## src/rtl/machine_trace_dump_pkg.sv

```systemverilog
// machine_trace_dump_pkg: record kinds, controller states and a saturating counter helper
package machine_trace_dump_pkg;
    typedef enum logic [1:0] {KIND_PC = 2'b00, KIND_REG = 2'b01, KIND_MEM = 2'b10} kind_t;
    typedef enum logic [2:0] {IDLE, RUN, DUMP_REG, DUMP_MEM, DONE} state_t;
    function automatic logic [31:0] sat_inc(input logic [31:0] v);
        return (&v) ? v : v + 32'd1;
    endfunction
endpackage

```

## src/rtl/machine_trace_dump_out_reg.sv

```systemverilog
// machine_trace_dump_out_reg: one-entry valid/ready output register holding a trace record
module machine_trace_dump_out_reg #(
    parameter int W = 32
) (
    input  logic         clk,
    input  logic         reset,
    input  logic         load,
    input  logic         ready,
    input  logic [1:0]   ld_kind,
    input  logic [W-1:0] ld_data,
    input  logic         ld_last,
    output logic         free,
    output logic         valid,
    output logic [1:0]   kind,
    output logic [W-1:0] data,
    output logic         last
);
    assign free = !valid || ready;
    always_ff @(posedge clk or negedge reset) begin
        if (!reset) begin
            valid <= 1'b0;
            kind  <= 2'b00;
            data  <= '0;
            last  <= 1'b0;
        end else if (free) begin
            valid <= load;
            if (load) begin
                kind <= ld_kind;
                data <= ld_data;
                last <= ld_last;
            end
        end
    end
endmodule

```

## src/rtl/machine_trace_dump.sv

```systemverilog
// machine_trace_dump: traces retired PCs of a machine, then dumps its register file and a
// data-memory window over one valid/ready record channel once the run halts or times out.
module machine_trace_dump
    import machine_trace_dump_pkg::*;
#(
    parameter int          NUM_REGS  = 32,
    parameter int          DATA_W    = 32,
    parameter int          PC_W      = 32,
    parameter logic [31:0] MEM_BASE  = 32'h4000,
    parameter int          MEM_WORDS = 4,
    parameter logic [31:0] TIMEOUT   = 32'd64,
    parameter logic [31:0] HALT_INST = 32'h0
) (
    input  logic                                        clk,
    input  logic                                        reset,
    input  logic                                        start,
    input  logic                                        inst_valid,
    input  logic [PC_W-1:0]                             pc,
    input  logic [31:0]                                 inst,
    output logic                                        cpu_stall,
    output logic [4:0]                                  rf_raddr,
    input  logic [DATA_W-1:0]                           rf_rdata,
    output logic [31:0]                                 mem_raddr,
    input  logic [DATA_W-1:0]                           mem_rdata,
    output logic                                        out_valid,
    input  logic                                        out_ready,
    output logic [1:0]                                  out_kind,
    output logic [(DATA_W > PC_W ? DATA_W : PC_W)-1:0]  out_data,
    output logic                                        out_last,
    output logic                                        busy,
    output logic                                        halted,
    output logic                                        timed_out,
    output logic [31:0]                                 retired
);
    localparam int          OUT_W  = DATA_W > PC_W ? DATA_W : PC_W;
    localparam logic [4:0]  K_LAST = 5'(NUM_REGS - 1);
    localparam logic [31:0] J_LAST = 32'(MEM_WORDS - 1);
    state_t             state;
    logic [4:0]         k;
    logic [31:0]        j;
    logic [31:0]        next_retired;
    logic               free, accept, load, ld_last;
    logic [1:0]         ld_kind;
    logic [OUT_W-1:0]   ld_data;
    always_comb begin
        cpu_stall    = state == RUN && out_valid && !out_ready && inst_valid;
        accept       = state == RUN && inst_valid && !cpu_stall;
        load         = free && (accept || state == DUMP_REG || state == DUMP_MEM);
        ld_kind      = state == RUN ? KIND_PC : state == DUMP_REG ? KIND_REG : KIND_MEM;
        ld_data      = state == RUN ? OUT_W'(pc) : state == DUMP_REG ? OUT_W'(rf_rdata) : OUT_W'(mem_rdata);
        ld_last      = state == DUMP_REG ? (MEM_WORDS == 0 && k == K_LAST) : (state == DUMP_MEM && j == J_LAST);
        rf_raddr     = state == DUMP_REG ? k : 5'd0;
        mem_raddr    = state == DUMP_MEM ? MEM_BASE + j : 32'd0;
        busy         = state == RUN || state == DUMP_REG || state == DUMP_MEM || (state == DONE && out_valid);
        next_retired = sat_inc(retired);
    end
    // Halt is tested before the timeout so it wins when both hit on one instruction.
    always_ff @(posedge clk or negedge reset) begin
        if (!reset) begin
            state     <= IDLE;
            k         <= 5'd0;
            j         <= 32'd0;
            retired   <= 32'd0;
            halted    <= 1'b0;
            timed_out <= 1'b0;
        end else begin
            case (state)
                IDLE: if (start) state <= RUN;
                RUN: if (accept) begin
                    retired <= next_retired;
                    if (inst == HALT_INST) begin
                        halted <= 1'b1;
                        state  <= DUMP_REG;
                    end else if (next_retired == TIMEOUT) begin
                        timed_out <= 1'b1;
                        state     <= DUMP_REG;
                    end
                end
                DUMP_REG: if (free) begin
                    k <= k + 5'd1;
                    if (k == K_LAST) state <= MEM_WORDS == 0 ? DONE : DUMP_MEM;
                end
                DUMP_MEM: if (free) begin
                    j <= j + 32'd1;
                    if (j == J_LAST) state <= DONE;
                end
                default: ;
            endcase
        end
    end
    machine_trace_dump_out_reg #(.W(OUT_W)) u_out (
        .clk(clk), .reset(reset), .load(load), .ready(out_ready),
        .ld_kind(ld_kind), .ld_data(ld_data), .ld_last(ld_last),
        .free(free), .valid(out_valid), .kind(out_kind), .data(out_data), .last(out_last)
    );
endmodule

```

## config.mk

```make
export PLATFORM = asap7
export DESIGN_NAME = machine_trace_dump
export DESIGN_NICKNAME = d
export VERILOG_FILES = /design/src/rtl/machine_trace_dump_pkg.sv /design/src/rtl/machine_trace_dump_out_reg.sv /design/src/rtl/machine_trace_dump.sv
export SDC_FILE = /design/constraint.sdc
export NUM_CORES = 1
export LEC_CHECK = 0
export ABC_AREA = 1
export BUFFER_PORTS_ARGS = -buffer_cell BUFx2_ASAP7_75t_R
export CAP_MARGIN = 20
export CORE_MARGIN = 0.75
export CORE_UTILIZATION = 45
export CORNER = WC
export DETAILED_ROUTE_END_ITERATION = 6
export PLACE_DENSITY = 0.78
export SYNTH_ARGS = -nofsm -noshare
export SYNTH_HDL_FRONTEND = slang
export SYNTH_SLANG_ARGS = --single-unit
```

## constraint.sdc

```tcl
# times in ps, capacitances in fF
create_clock -name clk -period 575 [get_ports clk]
set_clock_uncertainty 5 [all_clocks]
set_input_delay 57.5 -clock clk [delete_from_list [all_inputs] [get_ports clk]]
set_output_delay 57.5 -clock clk [all_outputs]
set_load 5 [all_outputs]
```

==> results of run 1 <==
==> through the flow <==
stage	setup TNS, ps	power, mW	util, %	setup slack (ps)	hold WS [ps]
2_1_floorplan	0	0.1267	-	12.16	24.25
3_3_place_gp	0	0.1429	55.48	13.51	76.37
3_5_place_dp	0	0.1430	55.48	5.178	77.46
4_1_cts	-35.20	0.2455	57.14	-16.41	2.602
5_1_grt	-119.4	0.2518	58.61	-29.59	1.713
6_report	-26.79	0.2444	58.61	-11.36	7.479
==> how the worst min path moves through the flow <==
stage | from | endpoint | slack, ps | cells after the start
after floorplan | reset | halted$_DFFE_PN0P_ | 24 | 0
after global placement | halted$_DFFE_PN0P_ | halted$_DFFE_PN0P_ | 76 | 1
after detailed placement | halted$_DFFE_PN0P_ | halted$_DFFE_PN0P_ | 77 | 1
after CTS | inst_valid | u_out.valid$_DFFE_PN0P_ | 3 | 4
after global routing | inst_valid | u_out.valid$_DFFE_PN0P_ | 2 | 4
final | inst_valid | u_out.valid$_DFFE_PN0P_ | 7 | 4
==> metal layers <==
metal	track usage (%)	wire (um)	part of all wire (%)	vias up
M7	0	0	0	-
M6	0	0	0	0
M5	3.200	113	3.8	0
M4	3.285	376	13	143
M3	22.32	1459	49	744
M2	25.86	1051	35	5475
M1	-	-	-	3862
==> synth_stat cells (all sizes together) <==
| cell | number | area [um^2] |
|---|---|---|
| AOI21 | 18 | 2.100 |
| OAI21 | 21 | 2.449 |
| OA22 | 4 | 0.5832 |
| NOR2 | 109 | 10.24 |
| INV | 146 | 6.459 |
| OR3 | 34 | 2.974 |
| NOR3 | 9 | 1.443 |
| AND2 | 16 | 1.400 |
| AO22 | 32 | 4.199 |
| AO21 | 62 | 5.424 |
| AND3 | 86 | 7.640 |
| OR2 | 9 | 0.8165 |
| AO31 | 1 | 0.2333 |
| NAND2 | 94 | 8.748 |
| AOI22 | 17 | 2.479 |
| DFFASRHQN | 110 | 41.70 |
| OA21 | 43 | 4.389 |
| AND4 | 10 | 1.021 |
| OR4 | 11 | 1.123 |
| AOI211 | 1 | 0.1750 |
| TIEHI | 1 | 0.04374 |
| OAI22 | 1 | 0.1458 |
| AO32 | 2 | 0.2333 |
| XNOR2 | 2 | 0.3208 |
| NAND3 | 13 | 2.085 |
| OA211 | 1 | 0.1166 |
| XOR2 | 38 | 6.094 |
| BUF | 50 | 4.476 |
| AND5 | 5 | 0.5832 |
==> kinds of logic after synthesis <==
kind of cell           after synthesis  synth area share, %
other                                1              0.03655
buffers and inverters              196                9.136
flip-flops                         110                34.84
XOR/XNOR                            40                5.360
AO/OA/AOI/OAI                      203                18.82
AND/OR/NAND/NOR                    396                31.81
==> worst min-delay path, cell delays in order <==
cell and delay [ps]:
BUFx2 23, BUFx2 32, AOI21x1 21, NAND2x1 14
==> area by class of cell <==
class	instances	area [um^2]
timing repair buffer	363	27.22
inverter	146	6.561
clock inverter	6	1.400
tap	120	3.499
tie	110	4.811
clock buffer	10	1.123
fill	1418	109.0
sequential	110	41.70
multi-input combinational	639	68.02
==> power breakdown <==
part | internal [mW] | switching, mW
Sequential | 0.114 | 0.0000545
Clock | 0.0361 | 0.0685
Combinational | 0.0118 | 0.0116
Total | 0.162 | 0.0802
==> repair_timing <==
action | 4_1_cts | 5_1_grt
setup buffers | 17 | 35
gates cloned | 0 | 0
pin swaps | 8 | 41
resized for setup | 16 | 35
hold buffers | 4 | 0
hold endpoints to repair | 66 | 0
setup endpoints to repair | 14 | 19
==> flip-flops by register name, indices dropped and copies added, names as in the netlist <==
register / cells
retired: 32
u_out.data: 32
k: 5
u_out.valid: 1
timed_out: 1
u_out.kind: 2
u_out.last: 1
halted: 1
state: 3
j: 32
==> flow_metrics.env, run 1 <==
export IMPL_slew_violations=0
export IMPL_stdcell_area_um2=154.3
export IMPL_finalCriticalPeriod_ps=586.4
export IMPL_fin_ws_ps=-11.36
export IMPL_rr_startpoint="retired[11]$_DFFE_PN0P_"
export IMPL_port_buffers=241
export IMPL_fmax_mhz=1705
export IMPL_cts_root_buf="BUFx4"
export IMPL_hold_viol=0
export IMPL_max_cap_violations=0
export IMPL_core_area_um2=263.3
export IMPL_setup_viol=3
export IMPL_crit_chain="NOR2x1 > AND3x1 > AND3x1 > INVx2 > NOR2x2 > INVx3 > NOR3x2 > XOR2x2 > NOR2x1 > BUFx3"
export IMPL_grt_max_degree=61
export IMPL_mostFrequentLayoutCell="BUFx2"
export IMPL_worstSetupPathDepth=10
export IMPL_hp_class="in -> reg"
export IMPL_cts_tree="built"
export IMPL_cts_buffers=9
export IMPL_r2r_slack_ps=15
export IMPL_crit_slowest_cell="DFFASRHQNx1"
export IMPL_cp_data_arrival_time_ps=524
export IMPL_fp_row_count=60
export IMPL_start_kind="flop"
export IMPL_overflow=0
export IMPL_synth_area_per_cell_um2=0.1265
export IMPL_seq_area_frac_synth_pct=34.84
export IMPL_vias=10220
export IMPL_finalNetCount=1512
export IMPL_dr_pass1_iters=4
export IMPL_p_leak_nw=1972
export IMPL_place_congestion=0.5845
export IMPL_drtIter0Drc=215
export IMPL_grt_total_usage_pct=11.16
export IMPL_post_place_cells=1432
export IMPL_worstPathMaxFanout=4
export IMPL_syn_to_final_growth_pct=28.94
export IMPL_n_antenna_cell=0
export IMPL_status="finished with violations"
export IMPL_r2r_cells=15
export IMPL_clkLatencyLatePin_ps=105
export IMPL_routed_wl_um=3001
export IMPL_slew_headroom_pct=24.28
export IMPL_max_vdd_ir_drop_mv=0.9200
export IMPL_crit_required_ps=513
export IMPL_crit_path_end_kind="output port"
export IMPL_rsz0062_at_grt="yes"
export IMPL_die_w_um=17.81
export IMPL_synth_cell_type_count=39
export IMPL_syn_inst=946
export IMPL_drc=0
export IMPL_stdcell_count=1504
export IMPL_grt_pass1_vias=9450
export IMPL_detailed_place_area_um2=146.1
export IMPL_initial_core_util_pct=45.45
export IMPL_htreeDepth=3
export IMPL_vias_per_cell=6.798
export IMPL_regToRegEndpoint="state[0]$_DFFE_PN0P_"
export IMPL_clockBufferDepth=2
export IMPL_ys_ff_latch=110
export IMPL_die_area_um2=317.1
export IMPL_numClockSinks=110
export IMPL_ys_warn_count=1
export IMPL_mostFrequentLayoutCells="338 x BUFx2, 135 x INVx1, 110 x DFFASRHQNx1, 110 x TIEHIx1, 92 x NOR2x1"
export IMPL_critical_path_max_stage_delay_ps=113
export IMPL_clk_pin_slew_ps=57
export IMPL_antenna_left=0
export IMPL_min_period_over_period_pct=102.0
export IMPL_ios=242
export IMPL_worstMarginPinSlew_ps=242.3
export IMPL_criticalPathCategory="reg -> out"
export IMPL_crit_path_start="j[17]$_DFFE_PN0P_"
export IMPL_fp_dieH_um=17.81
export IMPL_violations="setup timing"
export IMPL_synth_area_um2=119.7
export IMPL_drive_gt1_share_pct=38.95
export IMPL_crit_family="simple AND/OR/NAND/NOR gates"
export IMPL_grt_pass1_wl_um=4664
export IMPL_critical_path_endpoint="mem_raddr[31]"
export IMPL_cp_num_buf_inv=3
export IMPL_hpwl_um=2264
export IMPL_routedWlPerCell_um=1.995
export IMPL_p_per_area_nw_per_um2=1584
Power figures use the tool's default switching activity.
==> run 2, diff against run 1 <==
- CELL_PAD_IN_SITES_DETAIL_PLACEMENT: not set -> 1
- CELL_PAD_IN_SITES_GLOBAL_PLACEMENT: not set -> 1
- CORE_UTILIZATION: 45 -> 38
- PLACE_DENSITY: 0.78 -> 0.84
==> run 2 against run 1 <==
Against the previous run: the flow still finishes with violations (setup timing); setup slack lost 2.0 ps; first-iteration DRC count decreased by 5.6%; combinational power is 2% higher; maximum frequency shrank 0.34%; global-route usage decreased by 0.16 points; power decreased by 2.3%; sequential share of layout area shrank 0.13 points; core utilization shrank 8.7 points; largest power group unchanged.
==> flow_metrics.env, run 2 (synthesis gave the netlist of run 1 again) <==
export IMPL_die_w_um=19.25
export IMPL_fillers=2323
export IMPL_slew_violations=0
export IMPL_mostFrequentLayoutCells="335 x BUFx2, 134 x INVx1, 110 x DFFASRHQNx1, 110 x TIEHIx1, 92 x NOR2x1"
export IMPL_initial_core_util_pct=38.50
export IMPL_netSwitchingFraction_pct=32.51
export IMPL_cts_root_buf="BUFx4"
export IMPL_criticalPathCategory="reg -> out"
export IMPL_fp_row_count=65
export IMPL_grt_max_degree=53
export IMPL_hold_end="u_out.data[2]$_DFFE_PN0P_"
export IMPL_p_seq_share_pct=48.0
export IMPL_power_share_combinational_pct=10.7
export IMPL_fmax_mhz=1700
export IMPL_hold_start="pc[2]"
export IMPL_routed_wl_um=3486
export IMPL_min_period_over_period_pct=102.3
export IMPL_grt_pass1_wl_um=5172
export IMPL_multi_input_area_um2=67.86
export IMPL_vias=10490
export IMPL_status="finished with violations"
export IMPL_regArea_um2=41.70
export IMPL_setup_viol=4
export IMPL_n_antenna_cell=0
export IMPL_cts_buffers=9
export IMPL_mostFrequentLayoutCell="BUFx2"
export IMPL_max_vdd_ir_drop_mv=0.6800
export IMPL_antenna_left=0
export IMPL_finalNetCount=1522
export IMPL_hp_class="in -> reg"
export IMPL_violations="setup timing"
export IMPL_numClockSinks=110
export IMPL_htreeDepth=3
export IMPL_worstMarginPinSlew_ps=175.3
export IMPL_r2r_slack_ps=0.9
export IMPL_syn_to_final_growth_pct=29.57
export IMPL_grt_pass1_vias=9855
export IMPL_overflow=0
export IMPL_rr_startpoint="retired[8]$_DFFE_PN0P_"
export IMPL_dr_pass1_iters=4
export IMPL_finalCriticalPeriod_ps=588.4
export IMPL_start_kind="flop"
export IMPL_ios=242
export IMPL_grt_total_usage_pct=10.99
export IMPL_die_area_um2=370.4
export IMPL_drtIter0Drc=203
export IMPL_hold_viol=0
export IMPL_place_congestion=0.5892
export IMPL_fin_ws_ps=-13.36
export IMPL_rsz0062_at_grt="yes"
export IMPL_clockBufferDepth=2
export IMPL_clk_pin_slew_ps=53
export IMPL_worstPathMaxFanout=3
export IMPL_whs_path_depth=3
export IMPL_core_area_um2=310.8
export IMPL_port_buffers=241
export IMPL_crit_required_ps=513
export IMPL_fp_dieH_um=19.25
export IMPL_drive_gt1_share_pct=39.31
export IMPL_hpwl_um=2605
export IMPL_clock_power_share_pct=41.3
export IMPL_drc=0
export IMPL_cp_data_arrival_time_ps=526
export IMPL_p_int_uw=159.1
export IMPL_max_cap_violations=0
export IMPL_reg_largest_list="j (32), retired (32), u_out.data (32)"
export IMPL_regToRegEndpoint="state[1]$_DFFE_PN0P_"
export IMPL_routedWlPerCell_um=2.287
export IMPL_r2r_cells=13
export IMPL_vias_per_cell=6.884
export IMPL_cts_tree="built"
export IMPL_clkLatencyLatePin_ps=104
export IMPL_crit_path_end_kind="output port"
export IMPL_p_sw_uw=77.62
export IMPL_slew_headroom_pct=45.21
export IMPL_tns_ps=-37.24
export IMPL_dp_slack_ps=5.002
export IMPL_p_per_area_nw_per_um2=1540
export IMPL_p_leak_nw=1999
[run 2: metal layers]
| metal | share of wire [%] | wire length, um | up-vias | global-route usage [%] |
|---|---|---|---|---|
| M3 | 49 | 1713 | 709 | 22.50 |
| M2 | 36 | 1266 | 5769 | 25.33 |
| M4 | 11 | 391 | 131 | 3.031 |
| M5 | 3.3 | 114 | 0 | 2.695 |
| M6 | 0 | 0 | 0 | 0 |
| M1 | - | - | 3882 | - |
| M7 | 0 | 0 | - | 0 |
[run 2: layout make-up]
cell class | count | share of cell area, %
Clock buffer | 10 | 0.7052
Clock inverter | 6 | 0.6769
Inverter | 146 | 4.250
Multi-Input combinational cell | 639 | 43.76
Sequential cell | 110 | 26.89
Tap cell | 130 | 2.445
Tie cell | 110 | 3.103
Timing Repair Buffer | 373 | 18.17
[run 2: what timing repair did]
item | 4_1_cts | 5_1_grt
hold buffers | 5 | 1
endpoints found under the hold margin | 54 | 10
setup buffers | 20 | 35
endpoints found under the setup margin | 22 | 26
gates resized for setup | 24 | 23
gates cloned | 0 | 0
pin swaps | 9 | 28
[run 2: worst max-delay path, cell delays in order (launching register included)]
cell         delay (ps)
DFFASRHQNx1         112
NOR2x1               28
AND3x1               48
AND3x1               46
INVx2                20
NOR2x2               21
INVx3                19
BUFx3                32
OA21x2               36
OA21x2               28
BUFx6f               31
[run 2: worst max path at each step]
stage                      startpoint              endpoint  slack, ps  cells after the start
2_1_floorplan  retired[1]$_DFFE_PN0P_  state[1]$_DFFE_PN0P_         12                     13
3_3_place_gp   retired[7]$_DFFE_PN0P_  state[0]$_DFFE_PN0P_         13                     12
3_5_place_dp   retired[7]$_DFFE_PN0P_  state[0]$_DFFE_PN0P_          5                     12
4_1_cts             j[17]$_DFFE_PN0P_         mem_raddr[31]        -13                     10
5_1_grt             j[22]$_DFFE_PN0P_         mem_raddr[28]        -34                     10
6_report            j[22]$_DFFE_PN0P_         mem_raddr[28]        -13                     10
[run 2: power by group through the flow]
| stage | clock network, mW | logic, mW | registers, mW |
|---|---|---|---|
| after floorplan | 0 | 0.00798 | 0.119 |
| after global placement | 0 | 0.0245 | 0.119 |
| after detailed placement | 0 | 0.0246 | 0.119 |
| after CTS | 0.0997 | 0.0252 | 0.115 |
| after global routing | 0.106 | 0.0272 | 0.115 |
| final | 0.0985 | 0.0256 | 0.115 |
[run 2: per-stage QoR]
stage                     area, um^2  cells  util [%]  total power, mW  hold slack (ps)
after floorplan                124.5   1055         -           0.1267            24.25
after global placement         146.9   1447     47.26           0.1431            76.52
after detailed placement       146.9   1447     47.26           0.1433            78.24
after CTS                      151.6   1488     48.76           0.2395           0.7227
after global routing           155.1   1524     49.89           0.2476           0.6953
final                          155.1   1524     49.89           0.2387            10.58
==> run 3, diff against run 2 <==
- CORE_ASPECT_RATIO: not set -> 1.5
- SYNTH_HIERARCHICAL: not set -> 1
- SYNTH_MINIMUM_KEEP_SIZE: not set -> 0
==> run 3 against run 2 <==
Against the previous run: the run now ends clean; sequential share of layout area shrank 0.45 points; design area increased by 1.7%; global-route usage down 0.11 points; combinational power grew 23%; routed wire length is 0.17% lower; worst hold slack got worse by 4.5 ps; sequential power about the same; cell count is 4.5% higher; setup slack gained 17 ps; maximum frequency is 2.9% higher; count of clock-buffer cells in the layout rose by 1.
==> flow_metrics.env, run 3 <==
export IMPL_ys_ff_latch=110
export IMPL_synthAdderAreaFrac_pct=0
export IMPL_synth_area_per_cell_um2=0.1219
export IMPL_crit_family="simple AND/OR/NAND/NOR gates"
export IMPL_max_cap_violations=0
export IMPL_crit_top_cell="NAND2x1"
export IMPL_max_vdd_ir_drop_mv=1.025
export IMPL_routedWlPerCell_um=2.185
export IMPL_synth_comb_area_leader="simple AND/OR/NAND/NOR gates"
export IMPL_p_per_area_nw_per_um2=1663
export IMPL_drive_gt1_share_pct=37.33
export IMPL_grt_max_degree=53
export IMPL_fillers=2345
export IMPL_syn_to_final_growth_pct=31.48
export IMPL_place_congestion=0.5930
export IMPL_htreeDepth=3
export IMPL_core_area_um2=312.6
export IMPL_die_area_um2=372.3
export IMPL_clk_pin_slew_ps=32
export IMPL_worstMarginPinSlew_ps=209.1
export IMPL_synthArstFlopShare_pct=100.0
export IMPL_mostFrequentLayoutCells="334 x BUFx2, 168 x INVx1, 110 x DFFASRHQNx1, 110 x TIEHIx1, 107 x NOR2x1"
export IMPL_dr_pass1_iters=4
export IMPL_vias_per_cell=6.467
export IMPL_power_total_uw=262.2
export IMPL_synthSimpleGateAreaFrac_pct=25.73
export IMPL_ys_top_cells_by_count="179 x INVx1, 114 x NOR2x1, 110 x DFFASRHQNx1, 99 x OAI21x1, 98 x NAND2x1"
export IMPL_fp_dieH_um=23.26
export IMPL_rsz0062_at_grt="yes"
export IMPL_syn_inst=984
export IMPL_drc=0
export IMPL_post_synth_top_area_fraction_pct=34.76
export IMPL_initial_core_util_pct=38.38
export IMPL_critical_path_max_stage_delay_ps=120
export IMPL_cts_tree="built"
export IMPL_finalNetCount=1561
export IMPL_hp_class="in -> async"
export IMPL_die_w_um=16.01
export IMPL_status="finished, final reports clean"
export IMPL_overflow=0
export IMPL_p_leak_nw=2028
export IMPL_clockBufferDepth=2
export IMPL_cts_buffers=9
export IMPL_seq_area_frac_synth_pct=34.76
export IMPL_routed_wl_um=3480
export IMPL_m2Wirelength_um=1123
export IMPL_antenna_left=0
export IMPL_synth_area_um2=120.0
export IMPL_worstPathMaxFanout=5
export IMPL_final_util_pct=50.46
export IMPL_stdcell_area_um2=157.7
export IMPL_min_period_over_period_pct=99.45
export IMPL_clkLatencyLatePin_ps=84
export IMPL_grt_pass1_vias=10090
export IMPL_fmax_mhz=1749
export IMPL_m3_wirelength_um=1889
export IMPL_yosysMostFrequentCell="INVx1"
export IMPL_grt_pass1_wl_um=5142
export IMPL_post_place_cells=1536
export IMPL_grt_total_usage_pct=10.88
export IMPL_slew_violations=0
export IMPL_synth_cell_type_count=32
export IMPL_n_antenna_cell=0
export IMPL_ys_warn_count=33
export IMPL_port_buffers=241
export IMPL_stdcell_count=1593
export IMPL_finalCriticalPeriod_ps=571.8
export IMPL_reg_largest_list="j (32), retired (32), u_out/data (32)"
export IMPL_ys_flop_type="DFFASRHQNx1"
export IMPL_cp_data_arrival_time_ps=616
export IMPL_fp_row_count=80
export IMPL_drtIter0Drc=171
export IMPL_mostFrequentLayoutCell="BUFx2"
export IMPL_crit_slowest_cell="DFFASRHQNx1"
export IMPL_synth_compound_area_share_pct=24.62
export IMPL_synth_xor_area_share_pct=5.481
export IMPL_setup_viol=0
export IMPL_crit_chain="NOR2x2 > BUFx6f > NAND2x1 > NOR2x1 > NAND2x1 > BUFx3 > OAI21x1 > AOI21x1 > NAND2x1 > NOR2x1 > NAND2x1 > NOR2x1 > AND2x2 > OAI21x1 > OAI21x1"
export IMPL_ios=242
export IMPL_wl_m4_um=259
export IMPL_start_kind="flop"
export IMPL_hold_viol=0
export IMPL_synth_area_leaders="DFFASRHQNx1 35%, OAI21x1 9.6%, NOR2x1 8.3%"
export IMPL_cts_root_buf="BUFx8"
export IMPL_numClockSinks=110
export IMPL_detailed_place_area_um2=150.2
export IMPL_crit_required_ps=619
export IMPL_crit_path_end_kind="flop"
export IMPL_slew_headroom_pct=34.65
export IMPL_synth_top_cell_by_area="DFFASRHQNx1"
export IMPL_cp_num_buf_inv=2
export IMPL_vias=10300
export IMPL_hpwl_um=2702
export IMPL_criticalPathCategory="reg -> reg"
[run 3: cell type report]
type / count / area (um^2) / area share, %
tie cells: 110 / 4.811 / 3.050
clock inverters: 5 / 0.6998 / 0.4437
well taps: 160 / 4.666 / 2.958
clock buffers: 11 / 1.852 / 1.174
multi-input cells: 653 / 68.45 / 43.40
repair buffers: 362 / 27.37 / 17.35
inverters: 182 / 8.179 / 5.186
flip-flops and latches: 110 / 41.70 / 26.44
[run 3: kinds of logic after synthesis]
family / count (synthesis)
and+or+nand+nor: 335
DFF: 110
other: 2
xor gates and xnor gates: 41
buffers and inverters: 219
AOI/OAI and AO/OA: 277
[run 3: metal layers]
layer	up-vias	share of wire, %	track usage (%)
M7	-	0	0
M6	0	0	0
M5	0	5.9	4.015
M4	184	7.4	2.591
M3	568	54	25.24
M2	5617	32	20.74
M1	3933	-	-
[run 3: path summary, 6_finish.rpt]
path                                   startpoint                          to  slack (ps)  cells past startpoint
setup / recovery           retired[9]$_DFFE_PN0P_        state[0]$_DFFE_PN0P_           3                     15
hold / removal                              reset           j[11]$_DFFE_PN0P_           6                      2
hold reg to reg             timed_out$_DFFE_PN0P_       timed_out$_DFFE_PN0P_          78                      1
max in group asynchronous                   reset  u_out/data[15]$_DFFE_PN0P_         392                      3
min in group clk                        out_ready   u_out/kind[1]$_DFFE_PN0P_          23                      3
setup reg to reg           retired[9]$_DFFE_PN0P_        state[0]$_DFFE_PN0P_           3                     15
[run 3: where the power goes]
part	leakage (nW)	switching, mW	internal [mW]	total [mW]
clock network	43.1	0.0644	0.0531	0.117
logic	1740	0.0148	0.0149	0.0314
registers	241	0.0000703	0.113	0.113
total	2030	0.0792	0.181	0.262
[run 3: through the flow]
stage	setup WS, ps	hold slack [ps]	TNS [ps]
2_1_floorplan	-25.24	24.25	-73.08
3_3_place_gp	-3.915	76.40	-9.604
3_5_place_dp	-5.506	78.31	-15.13
4_1_cts	0.3946	10.31	0
5_1_grt	-13.36	7.360	-59.35
6_report	3.156	6.052	0
[run 3: timing repair]
item                       CTS  global route
setup buffers               11            29
hold endpoints to repair    28             0
resized for setup           12            34
setup endpoints to repair   13            19
hold buffers                 1             0
pin swaps                    3            27
